[config.mk]
export PLATFORM = asap7
export DESIGN_NAME = div_32
export DESIGN_NICKNAME = d
export VERILOG_FILES = /design/src/rtl/div_pkg.sv /design/src/rtl/div_32_cond_negate.sv /design/src/rtl/div_32.sv
export SDC_FILE = /design/constraint.sdc
export NUM_CORES = 1
export LEC_CHECK = 0
export BUFFER_PORTS_ARGS = -buffer_cell BUFx4_ASAP7_75t_R
export CAP_MARGIN = 20
export CORE_MARGIN = 1
export CORE_UTILIZATION = 50
export CORNER = TC
export DETAILED_ROUTE_END_ITERATION = 10
export GPL_TIMING_DRIVEN = 0
export PLACE_DENSITY = 0.82
export SLEW_MARGIN = 20
export SYNTH_ARGS = -nofsm -noshare
export SYNTH_HDL_FRONTEND = slang
export SYNTH_SLANG_ARGS = --single-unit
[constraint.sdc]
# times in ps, capacitances in fF
create_clock -name clock -period 1725 [get_ports clock]
set_clock_uncertainty 5 [all_clocks]
set_input_delay 0 -clock clock [delete_from_list [all_inputs] [get_ports clock]]
set_output_delay 0 -clock clock [all_outputs]
set_load 3 [all_outputs]
[src/rtl/div_pkg.sv]
// div_pkg: shared state type, widths and constants for the divider.
// Imported by div_32 and cond_negate.
package div_pkg;

  localparam int DIV_WIDTH = 32;
  localparam int DIV_CNT_W = $clog2(DIV_WIDTH + 1);

  localparam logic [DIV_WIDTH-1:0] DIV_MIN_NEG = 32'h8000_0000;
  localparam logic [DIV_WIDTH-1:0] DIV_NEG_ONE = 32'hFFFF_FFFF;

  typedef enum logic [1:0] {
    IDLE = 2'd0,
    RUN  = 2'd1,
    DONE = 2'd2
  } div_state_t;

  // Only signed case whose quotient does not fit in WIDTH bits.
  function automatic logic is_overflow(
    input logic [DIV_WIDTH-1:0] a,
    input logic [DIV_WIDTH-1:0] b
  );
    return (a == DIV_MIN_NEG) && (b == DIV_NEG_ONE);
  endfunction

endpackage

[src/rtl/div_32_cond_negate.sv]
// cond_negate: two's-complement negate when neg is set.
// Used for operand magnitudes and final sign application.
module cond_negate
  import div_pkg::*;
#(
  parameter int WIDTH = DIV_WIDTH
) (
  input  logic [WIDTH-1:0] din,
  input  logic             neg,
  output logic [WIDTH-1:0] dout
);

  assign dout = neg ? (~din + WIDTH'(1)) : din;

endmodule

[src/rtl/div_32.sv]
// div_32: iterative signed restoring divider, one bit per clock.
// DIV_FASTZERO_EN: finish divide-by-zero at start, skipping RUN.
module div_32
  import div_pkg::*;
#(
  parameter int WIDTH = DIV_WIDTH
) (
  input  logic             clock,
  input  logic             reset_n,
  input  logic             ctrl_div,
  input  logic [WIDTH-1:0] data_operandA,
  input  logic [WIDTH-1:0] data_operandB,
  output logic [WIDTH-1:0] data_result,
  output logic [WIDTH-1:0] data_remainder,
  output logic             data_exception,
  output logic             data_resultRDY,
  output logic             busy
);

  div_state_t state;

  logic [DIV_CNT_W-1:0] cnt;
  logic [WIDTH-1:0] quo;
  logic [WIDTH-1:0] rem;
  logic [WIDTH-1:0] dvs;
  logic q_sign;
  logic r_sign;
  logic dz;
  logic ovf;

  logic [WIDTH-1:0] a_mag;
  logic [WIDTH-1:0] b_mag;
  logic [WIDTH-1:0] quo_nx;
  logic [WIDTH-1:0] rem_nx;
  logic [WIDTH-1:0] q_fix;
  logic [WIDTH-1:0] r_fix;
  logic [WIDTH:0]   shf;
  logic [WIDTH:0]   trial;
  logic take;
  logic last;
  logic fin;
  logic b_zero;
  logic b_ovf;
  logic fast;

  cond_negate #(.WIDTH(WIDTH)) u_neg_a (
    .din  (data_operandA),
    .neg  (data_operandA[WIDTH-1]),
    .dout (a_mag)
  );

  cond_negate #(.WIDTH(WIDTH)) u_neg_b (
    .din  (data_operandB),
    .neg  (data_operandB[WIDTH-1]),
    .dout (b_mag)
  );

  cond_negate #(.WIDTH(WIDTH)) u_neg_q (
    .din  (quo_nx),
    .neg  (q_sign),
    .dout (q_fix)
  );

  cond_negate #(.WIDTH(WIDTH)) u_neg_r (
    .din  (rem_nx),
    .neg  (r_sign),
    .dout (r_fix)
  );

  // Partial remainder never exceeds WIDTH bits for nonzero divisors,
  // so the top bit of the WIDTH+1 subtract is a clean borrow.
  assign shf    = {rem, quo[WIDTH-1]};
  assign trial  = shf - {1'b0, dvs};
  assign take   = ~trial[WIDTH];
  assign rem_nx = take ? trial[WIDTH-1:0] : shf[WIDTH-1:0];
  assign quo_nx = {quo[WIDTH-2:0], take};

  assign last   = (cnt == DIV_CNT_W'(WIDTH - 1));
  assign fin    = !ctrl_div && (state == RUN) && last;
  assign b_zero = (data_operandB == '0);
  assign b_ovf  = is_overflow(data_operandA, data_operandB);
  assign busy   = (state == RUN);

`ifdef DIV_FASTZERO_EN
  assign fast = b_zero;
`else
  assign fast = 1'b0;
`endif

  // State, counter and datapath; a start in any state reloads.
  always_ff @(posedge clock or negedge reset_n) begin
    if (!reset_n) begin
      state  <= IDLE;
      cnt    <= '0;
      quo    <= '0;
      rem    <= '0;
      dvs    <= '0;
      q_sign <= 1'b0;
      r_sign <= 1'b0;
      dz     <= 1'b0;
      ovf    <= 1'b0;
    end else if (ctrl_div) begin
      state  <= fast ? DONE : RUN;
      cnt    <= '0;
      quo    <= a_mag;
      rem    <= '0;
      dvs    <= b_mag;
      q_sign <= data_operandA[WIDTH-1] ^ data_operandB[WIDTH-1];
      r_sign <= data_operandA[WIDTH-1];
      dz     <= b_zero;
      ovf    <= b_ovf;
    end else begin
      unique case (state)
        RUN: begin
          quo <= quo_nx;
          rem <= rem_nx;
          cnt <= cnt + DIV_CNT_W'(1);
          if (last) state <= DONE;
        end
        DONE:    state <= IDLE;
        default: state <= IDLE;
      endcase
    end
  end

  // Result registers load as DONE is entered, so they are
  // valid in the ready cycle and hold until the next one.
  always_ff @(posedge clock or negedge reset_n) begin
    if (!reset_n) begin
      data_result    <= '0;
      data_remainder <= '0;
      data_exception <= 1'b0;
      data_resultRDY <= 1'b0;
    end else begin
      data_resultRDY <= 1'b0;
      if (ctrl_div && fast) begin
        data_result    <= '0;
        data_remainder <= '0;
        data_exception <= 1'b1;
        data_resultRDY <= 1'b1;
      end else if (fin) begin
        data_resultRDY <= 1'b1;
        unique case (1'b1)
          dz: begin
            data_result    <= '0;
            data_remainder <= '0;
            data_exception <= 1'b1;
          end
          ovf: begin
            data_result    <= DIV_MIN_NEG;
            data_remainder <= '0;
            data_exception <= 1'b1;
          end
          default: begin
            data_result    <= q_fix;
            data_remainder <= r_fix;
            data_exception <= 1'b0;
          end
        endcase
      end
    end
  end

endmodule
[asap7_excerpts/config.mk]
# From asap7/config.mk (excerpt)
# The design's config.mk overrides what is set with ?=.
export DONT_USE_CELLS          = *x1p*_ASAP7* *xp*_ASAP7*
export DONT_USE_CELLS          += SDF* ICG*
export PLACE_DENSITY ?= 0.60
export MIN_ROUTING_LAYER       ?= M2
export MIN_CLK_ROUTING_LAYER   ?= M4
export MAX_ROUTING_LAYER       ?= M7
[asap7_excerpts/tech.lef]
# From asap7/lef/asap7_tech_1x_201209.lef (excerpt)
LAYER M1
  TYPE ROUTING ;
  DIRECTION VERTICAL ;
  PITCH 0.036 ;
  WIDTH 0.018 ;
END M1
LAYER M2
  TYPE ROUTING ;
  DIRECTION HORIZONTAL ;
  WIDTH 0.018 ;
  PITCH 0.045 0.036 ;
END M2
LAYER M3
  TYPE ROUTING ;
  DIRECTION VERTICAL ;
  PITCH 0.036 ;
  WIDTH 0.018 ;
END M3
LAYER M4
  TYPE ROUTING ;
  DIRECTION HORIZONTAL ;
  PITCH 0.048 ;
  WIDTH 0.024 ;
END M4
LAYER M5
  TYPE ROUTING ;
  DIRECTION VERTICAL ;
  PITCH 0.048 ;
  WIDTH 0.024 ;
END M5
LAYER M6
  TYPE ROUTING ;
  DIRECTION HORIZONTAL ;
  PITCH 0.064 ;
  WIDTH 0.032 ;
END M6
LAYER M7
  TYPE ROUTING ;
  DIRECTION VERTICAL ;
  PITCH 0.064 ;
  WIDTH 0.032 ;
  TYPE ROUTING ;
  DIRECTION VERTICAL ;
END M7
# From asap7/lef/asap7sc7p5t_28_R_1x_220121a.lef (excerpt)
SITE asap7sc7p5t
  CLASS CORE ;
  SIZE 0.054 BY 0.270 ;
END asap7sc7p5t
[asap7_excerpts/setRC.tcl]
# From asap7/setRC.tcl (excerpt)
# kohm/um and fF/um, for estimates until the routed wires are extracted.
set_layer_rc -layer M2 -resistance 4.62311E-02 -capacitance 1.84542E-01
set_layer_rc -layer M3 -resistance 3.63251E-02 -capacitance 1.53955E-01
set_layer_rc -layer M4 -resistance 2.03083E-02 -capacitance 1.89434E-01
set_layer_rc -layer M5 -resistance 1.93005E-02 -capacitance 1.71593E-01
set_layer_rc -layer M6 -resistance 1.18619E-02 -capacitance 1.76146E-01
set_layer_rc -layer M7 -resistance 1.25311E-02 -capacitance 1.47030E-01
set_wire_rc -signal -resistance 3.23151E-02 -capacitance 1.73323E-01
set_wire_rc -clock -resistance 5.13971E-02 -capacitance 1.44549E-01
[asap7_excerpts/cells.lib]
/* Parts of the Liberty data used for synthesis and timing (excerpt, values as in the source). It
   holds, for a selection of cell families, the type with the most total area after synthesis of the
   first run. Some cells of the worst setup path after synthesis of the first run are included. Some
   of that path's arcs have their delay table, in full. Where several tables fit an arc's edges, the
   slowest sets its delay; tables that set no delay on this path are left out. All files have the
   units and conditions of the first. Other cells, attributes and tables are omitted. */
/* asap7/lib/NLDM/asap7sc7p5t_INVBUF_RVT_TT_nldm_220122.lib.gz */
library (asap7sc7p5t_INVBUF_RVT_TT_nldm_211120) {
  delay_model : table_lookup;
  capacitive_load_unit (1,ff);
  leakage_power_unit : "1pW";
  time_unit : "1ps";
  voltage_unit : "1V";
  input_threshold_pct_fall : 50;
  input_threshold_pct_rise : 50;
  nom_temperature : 25;
  nom_voltage : 0.7;
  output_threshold_pct_fall : 50;
  output_threshold_pct_rise : 50;
  slew_lower_threshold_pct_fall : 10;
  slew_lower_threshold_pct_rise : 10;
  slew_upper_threshold_pct_fall : 90;
  slew_upper_threshold_pct_rise : 90;
  operating_conditions (PVT_0P7V_25C) {
    process : 1;
    temperature : 25;
    voltage : 0.7;
  }
  lu_table_template (delay_template_7x7_x1) {
    variable_1 : input_net_transition;
    variable_2 : total_output_net_capacitance;
  }
  cell (BUFx2_ASAP7_75t_R) {
    area : 0.0729;
    pin (Y) {
      direction : output;
      function : "A";
      timing () {
        related_pin : "A";
        timing_sense : positive_unate;
        timing_type : combinational;
        cell_fall (delay_template_7x7_x1) {
          index_1 ("5, 10, 20, 40, 80, 160, 320");
          index_2 ("1.44, 2.88, 5.76, 11.52, 23.04, 46.08, 92.16");
          values ( \
            "18.469, 21.5177, 26.7805, 36.4587, 55.2937, 92.8053, 167.651", \
            "20.1543, 23.2247, 28.4881, 38.1668, 57.0363, 94.5265, 169.396", \
            "23.8343, 26.8191, 32.0155, 41.7962, 60.6564, 98.2173, 173.081", \
            "30.2713, 33.4216, 38.7057, 48.4234, 67.1997, 104.667, 179.54", \
            "39.1506, 42.5447, 48.1008, 57.9234, 76.8625, 114.324, 189.127", \
            "51.4428, 55.2048, 61.1634, 71.2342, 90.1515, 127.804, 202.553", \
            "67.8243, 72.1925, 78.8022, 89.4095, 108.375, 145.638, 220.33" \
          );
        }
      }
    }
    pin (A) {
      direction : input;
      capacitance : 0.534279;
      rise_capacitance : 0.534279;
      fall_capacitance : 0.53423;
    }
  }
}
/* asap7/lib/NLDM/asap7sc7p5t_OA_RVT_TT_nldm_211120.lib.gz */
library (asap7sc7p5t_OA_RVT_TT_nldm_211120) {
  cell (OA21x2_ASAP7_75t_R) {
    area : 0.10206;
    leakage_power () {
      value : 177.822;
    }
    pin (Y) {
      direction : output;
      function : "(A1 * B) + (A2 * B)";
    }
    pin (A1) {
      direction : input;
      capacitance : 0.554684;
      rise_capacitance : 0.547145;
      fall_capacitance : 0.554684;
    }
    pin (A2) {
      direction : input;
      capacitance : 0.584891;
      rise_capacitance : 0.583924;
      fall_capacitance : 0.584891;
    }
    pin (B) {
      direction : input;
      capacitance : 0.572654;
      rise_capacitance : 0.572654;
      fall_capacitance : 0.565111;
    }
  }
}
/* asap7/lib/NLDM/asap7sc7p5t_SEQ_RVT_TT_nldm_220123.lib */
library (asap7sc7p5t_SEQ_RVT_TT_nldm_220123) {
  cell (DFFASRHQNx1_ASAP7_75t_R) {
    area : 0.37908;
    leakage_power () {
      value : 288.555;
    }
    pin (QN) {
      direction : output;
      function : "IQN";
    }
    pin (CLK) {
      direction : input;
      capacitance : 0.462899;
      rise_capacitance : 0.462899;
      fall_capacitance : 0.461096;
    }
    pin (D) {
      direction : input;
      capacitance : 0.561679;
      rise_capacitance : 0.561679;
      fall_capacitance : 0.558755;
    }
    pin (RESETN) {
      direction : input;
      capacitance : 0.73979;
      rise_capacitance : 0.73979;
      fall_capacitance : 0.737324;
    }
    pin (SETN) {
      direction : input;
      capacitance : 1.07945;
      rise_capacitance : 1.07724;
      fall_capacitance : 1.07945;
    }
    ff (IQN,IQNN) {
      clear : "!SETN";
      clocked_on : "CLK";
      next_state : "!D";
      preset : "!RESETN";
    }
  }
}
/* asap7/lib/NLDM/asap7sc7p5t_SIMPLE_RVT_TT_nldm_211120.lib.gz */
library (asap7sc7p5t_SIMPLE_RVT_TT_nldm_211120) {
  lu_table_template (delay_template_7x7_x1) {
    variable_1 : input_net_transition;
    variable_2 : total_output_net_capacitance;
  }
  cell (FAx1_ASAP7_75t_R) {
    area : 0.20412;
    pin (CON) {
      direction : output;
      function : "(!A * !B) + (!A * !CI) + (!B * !CI)";
      timing () {
        related_pin : "CI";
        timing_sense : negative_unate;
        timing_type : combinational;
        when : "(A * !B)";
        cell_fall (delay_template_7x7_x1) {
          index_1 ("5, 10, 20, 40, 80, 160, 320");
          index_2 ("0.72, 1.44, 2.88, 5.76, 11.52, 23.04, 46.08");
          values ( \
            "14.1164, 18.3907, 26.7797, 43.4338, 76.6163, 142.876, 275.386", \
            "15.781, 20.0678, 28.4641, 45.1133, 78.242, 144.532, 277.067", \
            "18.8853, 23.1991, 31.6901, 48.2413, 81.5051, 147.708, 280.161", \
            "24.4416, 29.6789, 38.1638, 54.9147, 88.1026, 154.165, 286.558", \
            "31.9266, 38.7484, 50.0536, 68.5818, 101.608, 168.002, 300.428", \
            "41.321, 50.6733, 65.5858, 90.7151, 128.481, 194.464, 326.891", \
            "53.2781, 65.7191, 86.0098, 119.375, 171.071, 249.173, 382.006" \
          );
        }
      }
    }
    pin (SN) {
      direction : output;
      function : "(A * B * !CI) + (A * !B * CI) + (!A * B * CI) + (!A * !B * !CI)";
    }
    pin (A) {
      direction : input;
      capacitance : 1.82696;
      rise_capacitance : 1.82329;
      fall_capacitance : 1.82696;
    }
    pin (B) {
      direction : input;
      capacitance : 1.99671;
      rise_capacitance : 1.99586;
      fall_capacitance : 1.99671;
    }
    pin (CI) {
      direction : input;
      capacitance : 1.49446;
      rise_capacitance : 1.4923;
      fall_capacitance : 1.49446;
    }
  }
  cell (NAND2x1_ASAP7_75t_R) {
    area : 0.08748;
    leakage_power () {
      value : 91.2355;
    }
    pin (Y) {
      direction : output;
      function : "(!A) + (!B)";
    }
    pin (A) {
      direction : input;
      capacitance : 0.990183;
      rise_capacitance : 0.990183;
      fall_capacitance : 0.953971;
    }
    pin (B) {
      direction : input;
      capacitance : 0.990331;
      rise_capacitance : 0.988843;
      fall_capacitance : 0.990331;
    }
  }
  cell (XNOR2x2_ASAP7_75t_R) {
    area : 0.16038;
    leakage_power () {
      value : 236.537;
    }
    pin (Y) {
      direction : output;
      function : "(A * B) + (!A * !B)";
    }
    pin (A) {
      direction : input;
      capacitance : 0.972655;
      rise_capacitance : 0.968393;
      fall_capacitance : 0.972655;
    }
    pin (B) {
      direction : input;
      capacitance : 0.940348;
      rise_capacitance : 0.940348;
      fall_capacitance : 0.83577;
    }
  }
}
======== Yosys cells after proc, flatten, opt, wreduce, memory -nomap -nowiden ========
Index checks and enable logic that the tools add are counted.
W data, S select, Z words.
word-level totals
  flip-flop bits (word level) ............. 174
  output and inout bits ................... 67
  input port bits ......................... 67
operators by class
  equal/unequal tests ..................... 5
  multiplexer cells ....................... 18
  reductions and logical operators ........ 7
  $add $sub $neg .......................... 6
  bitwise logic cells ..................... 6
operator list
  cell                     count
  $mux W32                 10
  $add A32 B1 Y32 const B  4
  $not A32 Y32             4
  $eq A32 B32 Y1 const B   2
  $pmux W32 S2             1
  $sub A33 B32 Y33         1
  $logic_not A32 Y1        1
  $mux W6                  2
  $add A6 B1 Y6 const B    1
  $eq A6 B5 Y1 const B     1
  $mux W2                  3
  $logic_and A1 B1 Y1      3
  $ne A3 B2 Y1 const B     1
  $eq A2 B1 Y1 const B     1
  $mux W1                  2
  $reduce_bool A2 Y1       1
  $reduce_or A2 Y1         1
  $logic_not A1 Y1         1
  $not A1 Y1               1
  $xor A1 B1 Y1            1

======== Logic depth before layout (Yosys ltp) ========
Gate-level depths: netlist of the first run.
  depth in word-level cells ............... 6
  mapped depth ............................ 18

======== Cells and area by module ========
A second synthesis of the first run with hierarchy kept.
unflattened totals
  cells, all modules ...................... 1,665
  area, all modules ....................... 222.214 um^2
by module, submodules not included
  module       times used  cells each  area an instance (um^2)  sequential area each (um^2)
  div_32       1           1,233       169.609                  65.960
  cond_negate  4           108         13.151                   0.000

======== Worst setup path before layout of the first run ========
Ideal clock, no wire load.
  kind .................................... register -> register
  from .................................... register dvs[0]
  to ...................................... register data_remainder[28]
  cell stages (with the launch flop) ...... 19
  arrival time ............................ 640.8 ps
  required time ........................... 1,692.9 ps
  slack ................................... 1,052.1 ps
  path buffers ............................ 2
  path through ............................ DFFASRHQNx1 > INVx1 > AND2x2 > FAx1 > MAJx2 > OA21x2 > AO21x1 > AOI211x1 > OA21x2 > BUFx2 > XNOR2x2 > BUFx2 > NAND2x1 > AND3x1 > AND4x1 > AND3x1 > AO21x1 > XNOR2x2 > OAI22x1
between the ends
  word-level cells in the longest chain between the ends .. 6
ends and longest elaborated chain
  element                 line                      source
  start, declared         div_32.sv:25              logic [WIDTH-1:0] dvs;
  start signal, assigned  div_32.sv:107             dvs <= b_mag;
  $sub A33 B32 Y33 *      div_32.sv:73              assign trial = shf - {1'b0, dvs};
  $mux W32 *              div_32.sv:75              assign rem_nx = take ? trial[WIDTH-1:0] : shf[WIDTH-1:0];
  $not A32 Y32            div_32_cond_negate.sv:13  assign dout = neg ? (~din + WIDTH'(1)) : din;
  $add A32 B1 Y32         div_32_cond_negate.sv:13
  $mux W32 *              div_32_cond_negate.sv:13
  $mux W32 *              div_32.sv:143             unique case (1'b1)
  end signal, assigned    div_32.sv:156             data_remainder <= r_fix;
  end, declared           div_32.sv:14              output logic [WIDTH-1:0] data_remainder,
Every way passes the cells marked *; elsewhere a longest branch is shown, timed or not.
A chain may end at the register's enable or synchronous reset.

======== Worst setup path after layout of the first run ========
Same ends and word-level chain as after synthesis.

======== Use of the excerpt's cells after synthesis of the first run ========
instances and area
  cell type                      count  area of all instances (um^2)
  DFFASRHQNx1                    174    65.960
  XNOR2x2                        151    24.217
  NAND2x1                        140    12.247
  OA21x2                         98     10.002
  BUFx2                          82     5.978
  FAx1                           1      0.204
  types not in the excerpt (31)  867    85.118
  all cells                      1,513  203.726

======== Cell delays on the worst setup path before layout of the first run ========
Ideal clock, no wire load.
launch
  kind .................................... register -> register
  clock arrival at the launching flip-flop .. 0.0 ps
arcs
  cell type    arc        transitions   input slew (ps)  load (fF)  cell delay (ps)
  DFFASRHQNx1  CLK to QN  rise to fall  0.0              4.18       71.5
  INVx1        A to Y     fall to rise  46.4             1.57       22.6
  AND2x2       B to Y     rise to rise  25.9             1.49       25.7
  FAx1         CI to CON  rise to fall  13.0             1.79       23.1
  MAJx2        C to Y     fall to fall  39.9             1.10       36.0
  OA21x2       A2 to Y    fall to fall  11.6             1.51       25.8
  AO21x1       A1 to Y    fall to fall  11.6             3.73       32.8
  AOI211x1     A1 to Y    fall to rise  29.1             5.95       49.0
  OA21x2       A1 to Y    rise to rise  84.4             2.01       41.2
  BUFx2        A to Y     rise to rise  16.5             5.82       30.6
  XNOR2x2      B to Y     rise to fall  29.2             3.40       44.8
  BUFx2        A to Y     fall to fall  18.8             6.94       33.6
  NAND2x1      A to Y     fall to rise  27.6             2.09       24.1
  AND3x1       B to Y     rise to rise  28.5             1.12       30.1
  AND4x1       D to Y     rise to rise  16.5             3.98       47.3
  AND3x1       B to Y     rise to rise  42.2             1.09       32.6
  AO21x1       A2 to Y    rise to rise  16.6             0.94       21.3
  XNOR2x2      B to Y     rise to fall  13.2             1.11       35.6
  OAI22x1      B2 to Y    fall to rise  10.9             0.56       13.3
end of the path
  arrival time ............................ 640.8 ps
  required time ........................... 1,692.9 ps
  slack ................................... 1,052.1 ps

==> metrics.json, run 1 <==
{
  "slew_limit_fails": {"value": 0},
  "final-hold-violation-count": {"value": 0},
  "row_count": {"value": 74},
  "drt_wl_total": {"value": 5.48, "unit": "mm"},
  "report.final.setup_viol": {"value": 0},
  "cts_buffers": {"value": 17},
  "net-switching-power": {"value": 233, "unit": "µW"},
  "sw_frac_of_total": {"value": 40.3, "unit": "%"},
  "clkSlewWorstSetupHoldPaths": {"value": 19, "unit": "ps"},
  "status": {"value": "completed"},
  "synthDominantAreaCellType": {"value": "DFFASRHQNx1_ASAP7_75t_R"},
  "area_growth": {"value": 24.2, "unit": "%"},
  "worst_slew_margin_rel": {"value": 26.7, "unit": "%"},
  "worst_hold_startpoint": {"value": "data_operandB[30]"},
  "router_iterations_before_antenna_repair": {"value": 4},
  "critical_path.startpoint": {"value": "dvs[0]$_DFFE_PN0P_"},
  "fmax": {"value": 1300, "unit": "MHz"},
  "synth.ff_latch_count": {"value": 174},
  "yosys_warnings": {"value": 1},
  "grt_use_total": {"value": 13.6, "unit": "%"},
  "detail_route.iter0.violations": {"value": 463},
  "clk_path_buf_depth": {"value": 2},
  "fin_crit": {"value": 768, "unit": "ps"},
  "leakagePower": {"value": 205, "unit": "nW"},
  "comb_power_share": {"value": 58.6, "unit": "%"},
  "initial_core_util": {"value": 50.6, "unit": "%"},
  "finish.cell_count_without_fillers": {"value": 2236},
  "clock-root-buffer": {"value": "BUFx4_ASAP7_75t_R"},
  "fp.dieArea": {"value": 492, "unit": "µm²"},
  "synth_async_sr_flop_share": {"value": 100, "unit": "%"},
  "cp.required": {"value": 1785, "unit": "ps"},
  "maximum_number_of_pins_on_one_net_before_global_route_repair": {"value": 71},
  "yosysSeqAreaShare": {"value": 32.4, "unit": "%"},
  "seq_power_share": {"value": 23.7, "unit": "%"},
  "synthDominantCellAreaShare": {"value": 32.4, "unit": "%"},
  "final_nets": {"value": 2144},
  "max_slew.worst_pin.slew": {"value": 235, "unit": "ps"},
  "power.share.clock": {"value": 17.7, "unit": "%"},
  "drive_above_1_share": {"value": 46.7, "unit": "%"},
  "endpoint_kind": {"value": "register"},
  "max_cap_violations": {"value": 0},
  "wl_per_cell": {"value": 2.45, "unit": "µm"},
  "global_route_wire_length_before_repair": {"value": 8.37, "unit": "mm"},
  "final.period_utilization": {"value": 44.5, "unit": "%"},
  "io_pins": {"value": 134},
  "place_hpwl": {"value": 3.88, "unit": "mm"},
  "power_density": {"value": 2280, "unit": "mW/mm²"},
  "netlist_top_cells_area": {"value": "DFFASRHQNx1_ASAP7_75t_R (32%), XNOR2x2_ASAP7_75t_R (12%), NAND2x1_ASAP7_75t_R (6.0%), OA21x2_ASAP7_75t_R (4.9%), OA211x2_ASAP7_75t_R (4.5%)"},
  "post_cts.resized_instances": {"value": 0},
  "rsz0062_at_grt": {"value": "no"},
  "fin_setup_tns": {"value": 0, "unit": "ps"},
  "post_synth_inst_count": {"value": 1513},
  "synth_cell_type_count": {"value": 37},
  "via_count_of_the_first_global_routing_pass": {"value": 15456},
  "place_area": {"value": 230, "unit": "µm²"},
  "insertion_delay": {"value": 90, "unit": "ps"},
  "design.core.area": {"value": 402, "unit": "µm²"},
  "final.fill_count": {"value": 1862},
  "fin_hold_ws": {"value": 5.87, "unit": "ps"},
  "final_area": {"value": 253, "unit": "µm²"},
  "die-height": {"value": 22.2, "unit": "µm"},
  "classification_of_the_worst_slack_hold_path": {"value": "primary input to register"},
  "fp.dieW": {"value": 22.2, "unit": "µm"},
  "detailroute.via_count": {"value": 17372},
  "place.detailed.instances": {"value": 1968},
  "area_of_the_multi_input_gates": {"value": 125, "unit": "µm²"},
  "cp_data_arrival_time": {"value": 828, "unit": "ps"},
  "maximum_fanout_along_the_worst_path": {"value": 10},
  "crit_start_category": {"value": "register"},
  "ir_worst_vdd": {"value": 0.000929, "unit": "V"},
  "number_of_nets_still_failing_antenna_checks_after_routing": {"value": 0},
  "cts_htree_levels": {"value": 4},
  "worstSetupPathType": {"value": "register to register"},
  "clock_sink_count": {"value": 174},
  "remaining_drc_errors": {"value": 0},
  "post_synth_instance_area": {"value": 204, "unit": "µm²"},
  "diodes": {"value": 0},
  "tritoncts": {"value": "done"},
  "globalRoute.totalOverflow": {"value": 0},
  "internal_power": {"value": 344, "unit": "µW"},
  "worst_r2r_startpoint": {"value": "dvs[0]$_DFFE_PN0P_"},
  "route.detailed.vias_per_inst": {"value": 7.77},
  "io_buffers": {"value": 132},
  "ff_latch_area": {"value": 66.0, "unit": "µm²"},
  "dominant_synthesized_flop_cell": {"value": "DFFASRHQNx1_ASAP7_75t_R"},
  "globalplace.congestion": {"value": 0.639},
  "synthesis.area_per_instance": {"value": 0.135, "unit": "µm²"}
}
==> layout by cell type, fill, tap and decap left out, types with 87 or more instances in the layout <==
cell type,count
OA21x2_ASAP7_75t_R,98
BUFx2_ASAP7_75t_R,319
BUFx4_ASAP7_75t_R,132
AO21x1_ASAP7_75t_R,98
AND2x2_ASAP7_75t_R,87
TIEHIx1_ASAP7_75t_R,174
INVx1_ASAP7_75t_R,149
XNOR2x2_ASAP7_75t_R,151
NAND2x1_ASAP7_75t_R,140
AND3x1_ASAP7_75t_R,92
DFFASRHQNx1_ASAP7_75t_R,174
==> worst paths after layout <==
path / slack (ps) / cells after the start / endpoint
worst min register to register: 51 / 1 / data_result[23]$_DFFE_PN0P_
max in group asynchronous: 1524 / 7 / quo[9]$_DFFE_PN0P_
min in group asynchronous: 15 / 6 / dvs[4]$_DFFE_PN0P_
worst max-delay path: 957 / 17 / data_remainder[28]$_DFFE_PN0P_
worst max register to register: 957 / 17 / data_remainder[28]$_DFFE_PN0P_
worst min-delay path: 6 / 5 / dvs[30]$_DFFE_PN0P_
==> registers in the layout, indices dropped and copies added, names as in the netlist <==
register and flops:
cnt 6, ovf 1, quo 32, dvs 32, dz 1, r_sign 1, rem 32, data_resultRDY 1
q_sign 1, data_remainder 32, data_exception 1, state 2, data_result 32
==> synth_stat cells (24+ instances only) <==
library cell / instances
DFFASRHQNx1_ASAP7_75t_R: 174
AND2x2_ASAP7_75t_R: 87
OAI22x1_ASAP7_75t_R: 63
AO21x1_ASAP7_75t_R: 98
OAI21x1_ASAP7_75t_R: 24
OA21x2_ASAP7_75t_R: 98
XOR2x2_ASAP7_75t_R: 27
OR2x2_ASAP7_75t_R: 26
INVx1_ASAP7_75t_R: 149
XNOR2x2_ASAP7_75t_R: 151
BUFx2_ASAP7_75t_R: 82
OR3x1_ASAP7_75t_R: 42
NAND2x1_ASAP7_75t_R: 140
AND3x1_ASAP7_75t_R: 92
OA211x2_ASAP7_75t_R: 79
AND4x1_ASAP7_75t_R: 38
==> per-layer routing <==
layer | wire length (µm) | track usage (%) | vias to the layer above
M7 | 0 | 0 | -
M6 | 3 | 0 | 2
M5 | 153 | 3.05 | 4
M4 | 816 | 3.58 | 146
M3 | 2740 | 28.2 | 1571
M2 | 1770 | 31.2 | 9424
M1 | - | - | 6225
==> area by class of cell <==
type / count / area share (%)
Multi-Input combinational cell: 1107 / 49.5
Clock inverter: 11 / 0.697
Buffer: 82 / 2.36
Tie cell: 174 / 3.01
Timing Repair Buffer: 371 / 12.5
Sequential cell: 174 / 26.1
Tap cell: 148 / 1.71
Clock buffer: 20 / 1.56
Inverter: 149 / 2.58
==> per-stage QoR <==
step | util, % | power (mW) | worst slack (ps)
3_5_place_dp | 57.2 | 0.459 | 974
3_3_place_gp | 56.9 | 0.455 | 979
5_1_grt | 62.9 | 0.593 | 943
2_1_floorplan | - | 0.414 | 1052
6_report | 62.9 | 0.577 | 957
4_1_cts | 62.8 | 0.572 | 968
==> timing repair <==
action,in CTS,in global routing
endpoints found under the hold margin,246,1
setup buffers,0,0
hold buffers,236,1
==> kinds of logic (layout without fill, tap and decap cells) <==
group | after synthesis | after routing | synth area share (%)
buffers and inverters | 231 | 633 | 6.13
DFF | 174 | 174 | 32.4
adders and majority gates | 13 | 13 | 0.873
and+or+nand+nor | 485 | 485 | 21.8
AOI/OAI and AO/OA | 430 | 430 | 24.7
xor gates and xnor gates | 179 | 179 | 14.1
other | 1 | 174 | 0.0215
==> critical path, stage by stage, from the launching register on <==
cell                     delay, ps
DFFASRHQNx1_ASAP7_75t_R         81
INVx1_ASAP7_75t_R               27
AND2x2_ASAP7_75t_R              28
FAx1_ASAP7_75t_R                27
MAJx2_ASAP7_75t_R               38
OA21x2_ASAP7_75t_R              27
AO21x1_ASAP7_75t_R              35
AOI211x1_ASAP7_75t_R            66
OA21x2_ASAP7_75t_R              47
XNOR2x2_ASAP7_75t_R             57
BUFx2_ASAP7_75t_R               54
NAND2x1_ASAP7_75t_R             33
AND5x1_ASAP7_75t_R              42
AND4x1_ASAP7_75t_R              51
AND3x1_ASAP7_75t_R              36
AO21x1_ASAP7_75t_R              23
XNOR2x2_ASAP7_75t_R             37
OAI22x1_ASAP7_75t_R             14
==> power by group through the flow <==
stage               clock network, mW  logic [mW]  registers [mW]
global route                    0.106       0.350           0.137
global placement                    0       0.318           0.138
detailed placement                  0       0.321           0.138
CTS                             0.102       0.334           0.136
finish                          0.102       0.338           0.137
floorplan                           0       0.280           0.134
No activity file was read; power rests on OpenSTA's default activity.
==> inputs of run 2 (changes only) <==
- clock period: 1725 -> 760 ps (I/O delays scaled with it)
==> metrics.json, run 2 (same netlist as run 1, synthesis figures left out) <==
{
  "max_slew.worst_pin.slew": {"value": 229, "unit": "ps", "change": "was 235 ps"},
  "critical_path_s_top_delay_family": {"value": "simple AND/OR/NAND/NOR gates", "change": "was compound AO/OA/AOI/OAI gates"},
  "max_cap_violations": {"value": 0, "change": "unchanged"},
  "clkSlewWorstSetupHoldPaths": {"value": 19, "unit": "ps", "change": "about the same"},
  "endpoint_kind": {"value": "register", "change": "unchanged"},
  "report.final.setup_viol": {"value": 0, "change": "unchanged"},
  "fp.dieW": {"value": 22.2, "unit": "µm", "change": "unchanged"},
  "clk_path_buf_depth": {"value": 2, "change": "unchanged"},
  "fmax": {"value": 1380, "unit": "MHz", "change": "was 1300 MHz"},
  "final_nets": {"value": 2149, "change": "was 2144"},
  "via_count_of_the_first_global_routing_pass": {"value": 15456, "change": "unchanged"},
  "cp.required": {"value": 820, "unit": "ps", "change": "was 1785 ps"},
  "grt_use_total": {"value": 13.6, "unit": "%", "change": "unchanged"},
  "worstSetupPathType": {"value": "register to register", "change": "unchanged"},
  "most-common-layout-cells": {"value": "BUFx2_ASAP7_75t_R (319), DFFASRHQNx1_ASAP7_75t_R (174), TIEHIx1_ASAP7_75t_R (174)", "change": "unchanged"},
  "clock_sink_count": {"value": 174, "change": "unchanged"},
  "globalRoute.totalOverflow": {"value": 0, "change": "unchanged"},
  "ir_worst_vdd": {"value": 0.00205, "unit": "V", "change": "was 0.000929 V"},
  "maximum_fanout_along_the_worst_path": {"value": 10, "change": "unchanged"},
  "fin_total_pwr": {"value": 1.31, "unit": "mW", "change": "was 577 µW"},
  "io_pins": {"value": 134, "change": "unchanged"},
  "wl_per_cell": {"value": 2.45, "unit": "µm", "change": "about the same"},
  "leakagePower": {"value": 206, "unit": "nW", "change": "was 205 nW"},
  "tritoncts": {"value": "done", "change": "unchanged"},
  "classification_of_the_worst_slack_hold_path": {"value": "primary input to register", "change": "unchanged"},
  "mostFrequentLayoutCell": {"value": "BUFx2_ASAP7_75t_R", "change": "unchanged"},
  "rsz0062_at_grt": {"value": "no", "change": "unchanged"},
  "critical_path.max_stage_delay": {"value": 82, "unit": "ps", "change": "was 81 ps"},
  "drt_wl_total": {"value": 5.49, "unit": "mm", "change": "was 5.48 mm"},
  "cp_data_arrival_time": {"value": 786, "unit": "ps", "change": "was 828 ps"},
  "area_growth": {"value": 24.4, "unit": "%", "change": "was 24.2%"},
  "place_area": {"value": 230, "unit": "µm²", "change": "unchanged"},
  "fin_setup_tns": {"value": 0, "unit": "ps", "change": "unchanged"},
  "detailroute.via_count": {"value": 17436, "change": "was 17372"},
  "preCtsSetupSlack": {"value": 9.30, "unit": "ps", "change": "was 974 ps"},
  "die-height": {"value": 22.2, "unit": "µm", "change": "unchanged"},
  "post_cts.resized_instances": {"value": 0, "change": "unchanged"},
  "final-hold-violation-count": {"value": 0, "change": "unchanged"},
  "place_hpwl": {"value": 3.88, "unit": "mm", "change": "unchanged"},
  "power_density": {"value": 5170, "unit": "mW/mm²", "change": "was 2280 mW/mm²"},
  "detail_route.iter0.violations": {"value": 420, "change": "was 463"},
  "design.core.area": {"value": 402, "unit": "µm²", "change": "unchanged"},
  "status": {"value": "completed", "change": "unchanged"},
  "worst_slew_margin_rel": {"value": 28.5, "unit": "%", "change": "was 26.7%"},
  "remaining_drc_errors": {"value": 0, "change": "unchanged"},
  "diodes": {"value": 0, "change": "unchanged"},
  "slew_limit_fails": {"value": 0, "change": "unchanged"},
  "globalplace.congestion": {"value": 0.639, "change": "unchanged"},
  "number_of_nets_still_failing_antenna_checks_after_routing": {"value": 0, "change": "unchanged"},
  "drive_above_1_share": {"value": 46.9, "unit": "%", "change": "was 46.7%"},
  "initial_core_util": {"value": 50.6, "unit": "%", "change": "unchanged"},
  "worst-path-buf-inv": {"value": 3, "change": "was 2"},
  "worst_slack": {"value": 33.7, "unit": "ps", "change": "was 957 ps"},
  "final.period_utilization": {"value": 95.6, "unit": "%", "change": "was 44.5%"},
  "route.detailed.vias_per_inst": {"value": 7.78, "change": "was 7.77"},
  "fp.dieArea": {"value": 492, "unit": "µm²", "change": "unchanged"},
  "cts_buffers": {"value": 17, "change": "unchanged"},
  "cts_htree_levels": {"value": 4, "change": "unchanged"},
  "maximum_number_of_pins_on_one_net_before_global_route_repair": {"value": 71, "change": "unchanged"},
  "row_count": {"value": 74, "change": "unchanged"},
  "io_buffers": {"value": 132, "change": "unchanged"},
  "router_iterations_before_antenna_repair": {"value": 4, "change": "unchanged"},
  "critical_path.slowest_cell": {"value": "DFFASRHQNx1_ASAP7_75t_R", "change": "unchanged"},
  "clock-root-buffer": {"value": "BUFx4_ASAP7_75t_R", "change": "unchanged"},
  "crit_start_category": {"value": "register", "change": "unchanged"},
  "worstPathCellList": {"value": "INVx1, AND2x2, FAx1, MAJx2, OA21x2, AO21x1, AOI211x1, BUFx3, OA21x2, XNOR2x2, BUFx2, NAND2x1, AND5x1, AND4x1, AND3x1, AO21x1, XNOR2x2, OAI22x1", "change": "was INVx1, AND2x2, FAx1, MAJx2, OA21x2, AO21x1, AOI211x1, OA21x2, XNOR2x2, BUFx2, NAND2x1, AND5x1, AND4x1, AND3x1, AO21x1, XNOR2x2, OAI22x1"},
  "insertion_delay": {"value": 90, "unit": "ps", "change": "about the same"},
  "global_route_wire_length_before_repair": {"value": 8.37, "unit": "mm", "change": "unchanged"},
  "final_area": {"value": 253, "unit": "µm²", "change": "about the same"},
  "fin_crit": {"value": 726, "unit": "ps", "change": "was 768 ps"}
}
-- run 2: cell count changes in the layout (fill, tap and decap cells not counted), sizes merged --
| cell | delta |
|---|---|
| BUF | +5 |
-- run 2: power breakdown --
part | switching (mW) | internal [mW] | leakage (nW)
sequential | 0.0494 | 0.260 | 30.9
combinational | 0.364 | 0.405 | 168
clock | 0.115 | 0.117 | 7.38
-- run 2: path summary, 6_finish.rpt --
check	slack [ps]	to	start	cells after the start
max	34	data_remainder[28]$_DFFE_PN0P_	dvs[0]$_DFFE_PN0P_	18
max reg2reg	34	data_remainder[28]$_DFFE_PN0P_	dvs[0]$_DFFE_PN0P_	18
min	6	dvs[30]$_DFFE_PN0P_	data_operandB[30]	5
max in group asynchronous	564	quo[9]$_DFFE_PN0P_	reset_n	7
min in group asynchronous	17	dvs[4]$_DFFE_PN0P_	reset_n	6
min reg2reg	51	data_result[23]$_DFFE_PN0P_	data_result[23]$_DFFE_PN0P_	1
-- run 2: per-stage QoR --
step	hold slack (ps)	util (%)	cells
finish	6.21	63.0	2241
global placement	30.8	56.9	1966
global route	1.69	63.0	2241
detailed placement	0.817	57.2	1968
floorplan	-26.2	-	1686
CTS	0.751	62.8	2235
-- run 2: tightest hold or removal path: stages --
cell and delay [ps]:
BUFx2_ASAP7_75t_R 15, BUFx4_ASAP7_75t_R 24, BUFx2_ASAP7_75t_R 23, XNOR2x2_ASAP7_75t_R 29, OA21x2_ASAP7_75t_R 23
-- run 2: what timing repair did --
| action | 4_1_cts | 5_1_grt |
|---|---|---|
| setup endpoints to repair | 0 | 8 |
| hold endpoints to repair | 246 | 1 |
| hold buffers | 236 | 1 |
| setup buffers | 0 | 5 |
-- run 2: per-layer routing --
metal / part of all wire (%) / wire [µm] / track usage (%)
M5: 2.9 / 158 / 3.05
M2: 32 / 1770 / 31.2
M7: 0 / 0 / 0
M6: 0 / 0 / 0
M4: 15 / 827 / 3.58
M3: 50 / 2730 / 28.2
-- run 2: final cells by class --
class | instances | area, µm²
Buffer | 82 | 5.98
Clock buffer | 20 | 3.95
Clock inverter | 11 | 1.76
Fill cell | 1853 | 149
Inverter | 149 | 6.52
Multi-Input combinational cell | 1107 | 125
Sequential cell | 174 | 66.0
Tap cell | 148 | 4.32
Tie cell | 174 | 7.61
Timing Repair Buffer | 376 | 32.1
==> inputs of run 3 (changes only) <==
- CTS_CLUSTER_DIAMETER: default -> 10
- REMOVE_ABC_BUFFERS: default -> 1
==> metrics.json, run 3 (same netlist as run 1, synthesis figures left out) <==
{
  "status": {"value": "completed", "change": "unchanged"},
  "max_slew.worst_pin.slew": {"value": 245, "unit": "ps", "change": "was 229 ps"},
  "report.final.setup_viol": {"value": 0, "change": "unchanged"},
  "global_route_wire_length_before_repair": {"value": 7.50, "unit": "mm", "change": "was 8.37 mm"},
  "endpoint_kind": {"value": "register", "change": "unchanged"},
  "initial_core_util": {"value": 50.6, "unit": "%", "change": "unchanged"},
  "final-hold-violation-count": {"value": 0, "change": "unchanged"},
  "tritoncts": {"value": "done", "change": "unchanged"},
  "design.core.area": {"value": 402, "unit": "µm²", "change": "unchanged"},
  "rsz0062_at_grt": {"value": "no", "change": "unchanged"},
  "most-common-layout-cells": {"value": "BUFx2_ASAP7_75t_R (257), DFFASRHQNx1_ASAP7_75t_R (174), TIEHIx1_ASAP7_75t_R (174)", "change": "was BUFx2_ASAP7_75t_R (319), DFFASRHQNx1_ASAP7_75t_R (174), TIEHIx1_ASAP7_75t_R (174)"},
  "critical_path.startpoint": {"value": "dvs[0]$_DFFE_PN0P_", "change": "unchanged"},
  "classification_of_the_worst_slack_hold_path": {"value": "primary input to async pin", "change": "was primary input to register"},
  "rrSetupSlack": {"value": 30, "unit": "ps", "change": "was 34 ps"},
  "max_cap_violations": {"value": 0, "change": "unchanged"},
  "mostFrequentLayoutCell": {"value": "BUFx2_ASAP7_75t_R", "change": "unchanged"},
  "place_hpwl": {"value": 3.39, "unit": "mm", "change": "was 3.88 mm"},
  "worst_r2r_startpoint": {"value": "dvs[0]$_DFFE_PN0P_", "change": "unchanged"},
  "clock-root-buffer": {"value": "BUFx4_ASAP7_75t_R", "change": "unchanged"},
  "fp.dieArea": {"value": 492, "unit": "µm²", "change": "unchanged"},
  "fin_crit": {"value": 730, "unit": "ps", "change": "was 726 ps"},
  "maximum_number_of_pins_on_one_net_before_global_route_repair": {"value": 63, "change": "was 71"},
  "die-height": {"value": 22.2, "unit": "µm", "change": "unchanged"},
  "crit_start_category": {"value": "register", "change": "unchanged"},
  "fin_total_pwr": {"value": 1.29, "unit": "mW", "change": "was 1.31 mW"},
  "clkSlewWorstSetupHoldPaths": {"value": 20, "unit": "ps", "change": "was 19 ps"},
  "insertion_delay": {"value": 90, "unit": "ps", "change": "about the same"},
  "cts_buffers": {"value": 17, "change": "unchanged"},
  "number_of_nets_still_failing_antenna_checks_after_routing": {"value": 0, "change": "unchanged"},
  "row_count": {"value": 74, "change": "unchanged"},
  "globalRoute.totalOverflow": {"value": 0, "change": "unchanged"},
  "remaining_drc_errors": {"value": 0, "change": "unchanged"},
  "fmax": {"value": 1370, "unit": "MHz", "change": "was 1380 MHz"},
  "reg2reg_depth": {"value": 16, "change": "was 18"},
  "cp.required": {"value": 825, "unit": "ps", "change": "was 820 ps"},
  "maximum_fanout_along_the_worst_path": {"value": 25, "change": "was 10"},
  "fin_hold_ws": {"value": 3.03, "unit": "ps", "change": "was 6.21 ps"},
  "final.period_utilization": {"value": 96.0, "unit": "%", "change": "was 95.6%"},
  "fp.dieW": {"value": 22.2, "unit": "µm", "change": "unchanged"},
  "grt_use_total": {"value": 11.8, "unit": "%", "change": "was 13.6%"},
  "ff_latch_area": {"value": 66.0, "unit": "µm²", "change": "unchanged"},
  "preCtsSetupSlack": {"value": -23.3, "unit": "ps", "change": "was 9.30 ps"},
  "drt_wl_total": {"value": 4.77, "unit": "mm", "change": "was 5.49 mm"},
  "clk_path_buf_depth": {"value": 2, "change": "unchanged"},
  "via_count_of_the_first_global_routing_pass": {"value": 15249, "change": "was 15456"},
  "critical_path.reg2reg.endpoint": {"value": "data_remainder[29]$_DFFE_PN0P_", "change": "was data_remainder[28]$_DFFE_PN0P_"},
  "cp_data_arrival_time": {"value": 795, "unit": "ps", "change": "was 786 ps"},
  "power_density": {"value": 5080, "unit": "mW/mm²", "change": "was 5170 mW/mm²"},
  "leakagePower": {"value": 211, "unit": "nW", "change": "was 206 nW"},
  "slew_limit_fails": {"value": 0, "change": "unchanged"},
  "area_of_the_multi_input_gates": {"value": 125, "unit": "µm²", "change": "about the same"},
  "detailroute.via_count": {"value": 16361, "change": "was 17436"},
  "final_nets": {"value": 2115, "change": "was 2149"},
  "io_pins": {"value": 134, "change": "unchanged"},
  "final.fill_count": {"value": 1916, "change": "was 1853"},
  "worstSetupPathType": {"value": "register to register", "change": "unchanged"},
  "drive_above_1_share": {"value": 46.1, "unit": "%", "change": "was 46.9%"},
  "cts_htree_levels": {"value": 4, "change": "unchanged"},
  "worst_slew_margin_rel": {"value": 23.5, "unit": "%", "change": "was 28.5%"},
  "worst_slack": {"value": 30.4, "unit": "ps", "change": "was 33.7 ps"},
  "route.detailed.vias_per_inst": {"value": 7.41, "change": "was 7.78"},
  "io_buffers": {"value": 133, "change": "was 132"},
  "wl_per_cell": {"value": 2.16, "unit": "µm", "change": "was 2.45 µm"},
  "clock_sink_count": {"value": 174, "change": "unchanged"},
  "router_iterations_before_antenna_repair": {"value": 4, "change": "unchanged"},
  "area_growth": {"value": 24.8, "unit": "%", "change": "was 24.4%"},
  "layout.core_utilization": {"value": 63.2, "unit": "%", "change": "was 63.0%"},
  "detail_route.iter0.violations": {"value": 336, "change": "was 420"},
  "globalplace.congestion": {"value": 0.613, "change": "was 0.639"},
  "diodes": {"value": 0, "change": "unchanged"},
  "ir_worst_vdd": {"value": 0.00214, "unit": "V", "change": "was 0.00205 V"}
}
[run 3: changes by cell type in the layout (fill, tap and decap cells not counted), moves of 2 or more]
cell	previous run	this run
BUFx24_ASAP7_75t_R	2	4
INVx1_ASAP7_75t_R	149	147
BUFx6f_ASAP7_75t_R	1	22
CKINVDCx6p67_ASAP7_75t_R	0	3
BUFx10_ASAP7_75t_R	18	16
BUFx2_ASAP7_75t_R	319	257
BUFx16f_ASAP7_75t_R	0	2
INVx4_ASAP7_75t_R	1	4
[run 3: worst max-delay path: stages, from the launching register on]
cell and delay (ps):
DFFASRHQNx1_ASAP7_75t_R 82, INVx1_ASAP7_75t_R 26, AND2x2_ASAP7_75t_R 27, FAx1_ASAP7_75t_R 25, MAJx2_ASAP7_75t_R 37, OA21x2_ASAP7_75t_R 27
AO21x1_ASAP7_75t_R 35, AOI211x1_ASAP7_75t_R 43, OA21x2_ASAP7_75t_R 54, XNOR2x2_ASAP7_75t_R 77, OA211x2_ASAP7_75t_R 68, XNOR2x2_ASAP7_75t_R 40
AND4x1_ASAP7_75t_R 44, AND4x1_ASAP7_75t_R 33, AO21x1_ASAP7_75t_R 21, XNOR2x2_ASAP7_75t_R 37, OAI22x1_ASAP7_75t_R 14
[run 3: timing repair]
| item | in CTS | in global routing |
|---|---|---|
| pin swaps | 1 | 3 |
| hold buffers | 256 | 0 |
| endpoints found under the setup margin | 10 | 13 |
| gates resized for setup | 0 | 0 |
| hold endpoints to repair | 250 | 0 |
| setup buffers | 3 | 3 |
| gates cloned | 0 | 2 |
[run 3: worst max path at each step]
stage	end	slack [ps]	cells past startpoint
after global placement	data_exception$_DFFE_PN0P_	-749	5
after global routing	data_remainder[29]$_DFFE_PN0P_	12	16
final	data_remainder[29]$_DFFE_PN0P_	30	16
after floorplan	data_exception$_DFFE_PN0P_	-435	5
after detailed placement	data_result[28]$_DFFE_PN0P_	-23	16
after CTS	data_remainder[29]$_DFFE_PN0P_	-2	16
[run 3: stage by stage]
stage | instances | cell area, µm² | setup TNS (ps)
after detailed placement | 1912 | 229 | -150
after CTS | 2203 | 254 | -2.46
after global placement | 1885 | 223 | -51250
after global routing | 2208 | 254 | 0
final | 2208 | 254 | 0
after floorplan | 1604 | 205 | -26267
[run 3: power by group]
group          switching [mW]  internal, mW
Combinational           0.347         0.404
Clock                   0.121         0.106
Sequential             0.0538         0.260
[run 3: layer usage]
metal  vias to the layer above  routed length (µm)  GRT usage, %
M4                          91                 562          2.52
M5                           0                  96          2.35
M1                        6173                   -             -
M3                        1177                2530          25.9
M7                           -                   0             0
M2                        8920                1580          26.2
M6                           0                   0             0
[run 3: area by class of cell]
type | count | share of cell area (%)
clock buffers | 18 | 1.35
inverters | 149 | 2.59
multi-input cells | 1109 | 49.3
clock inverters | 14 | 1.02
well taps | 148 | 1.70
tie cells | 174 | 2.99
repair buffers | 422 | 15.0
flip-flops and latches | 174 | 25.9
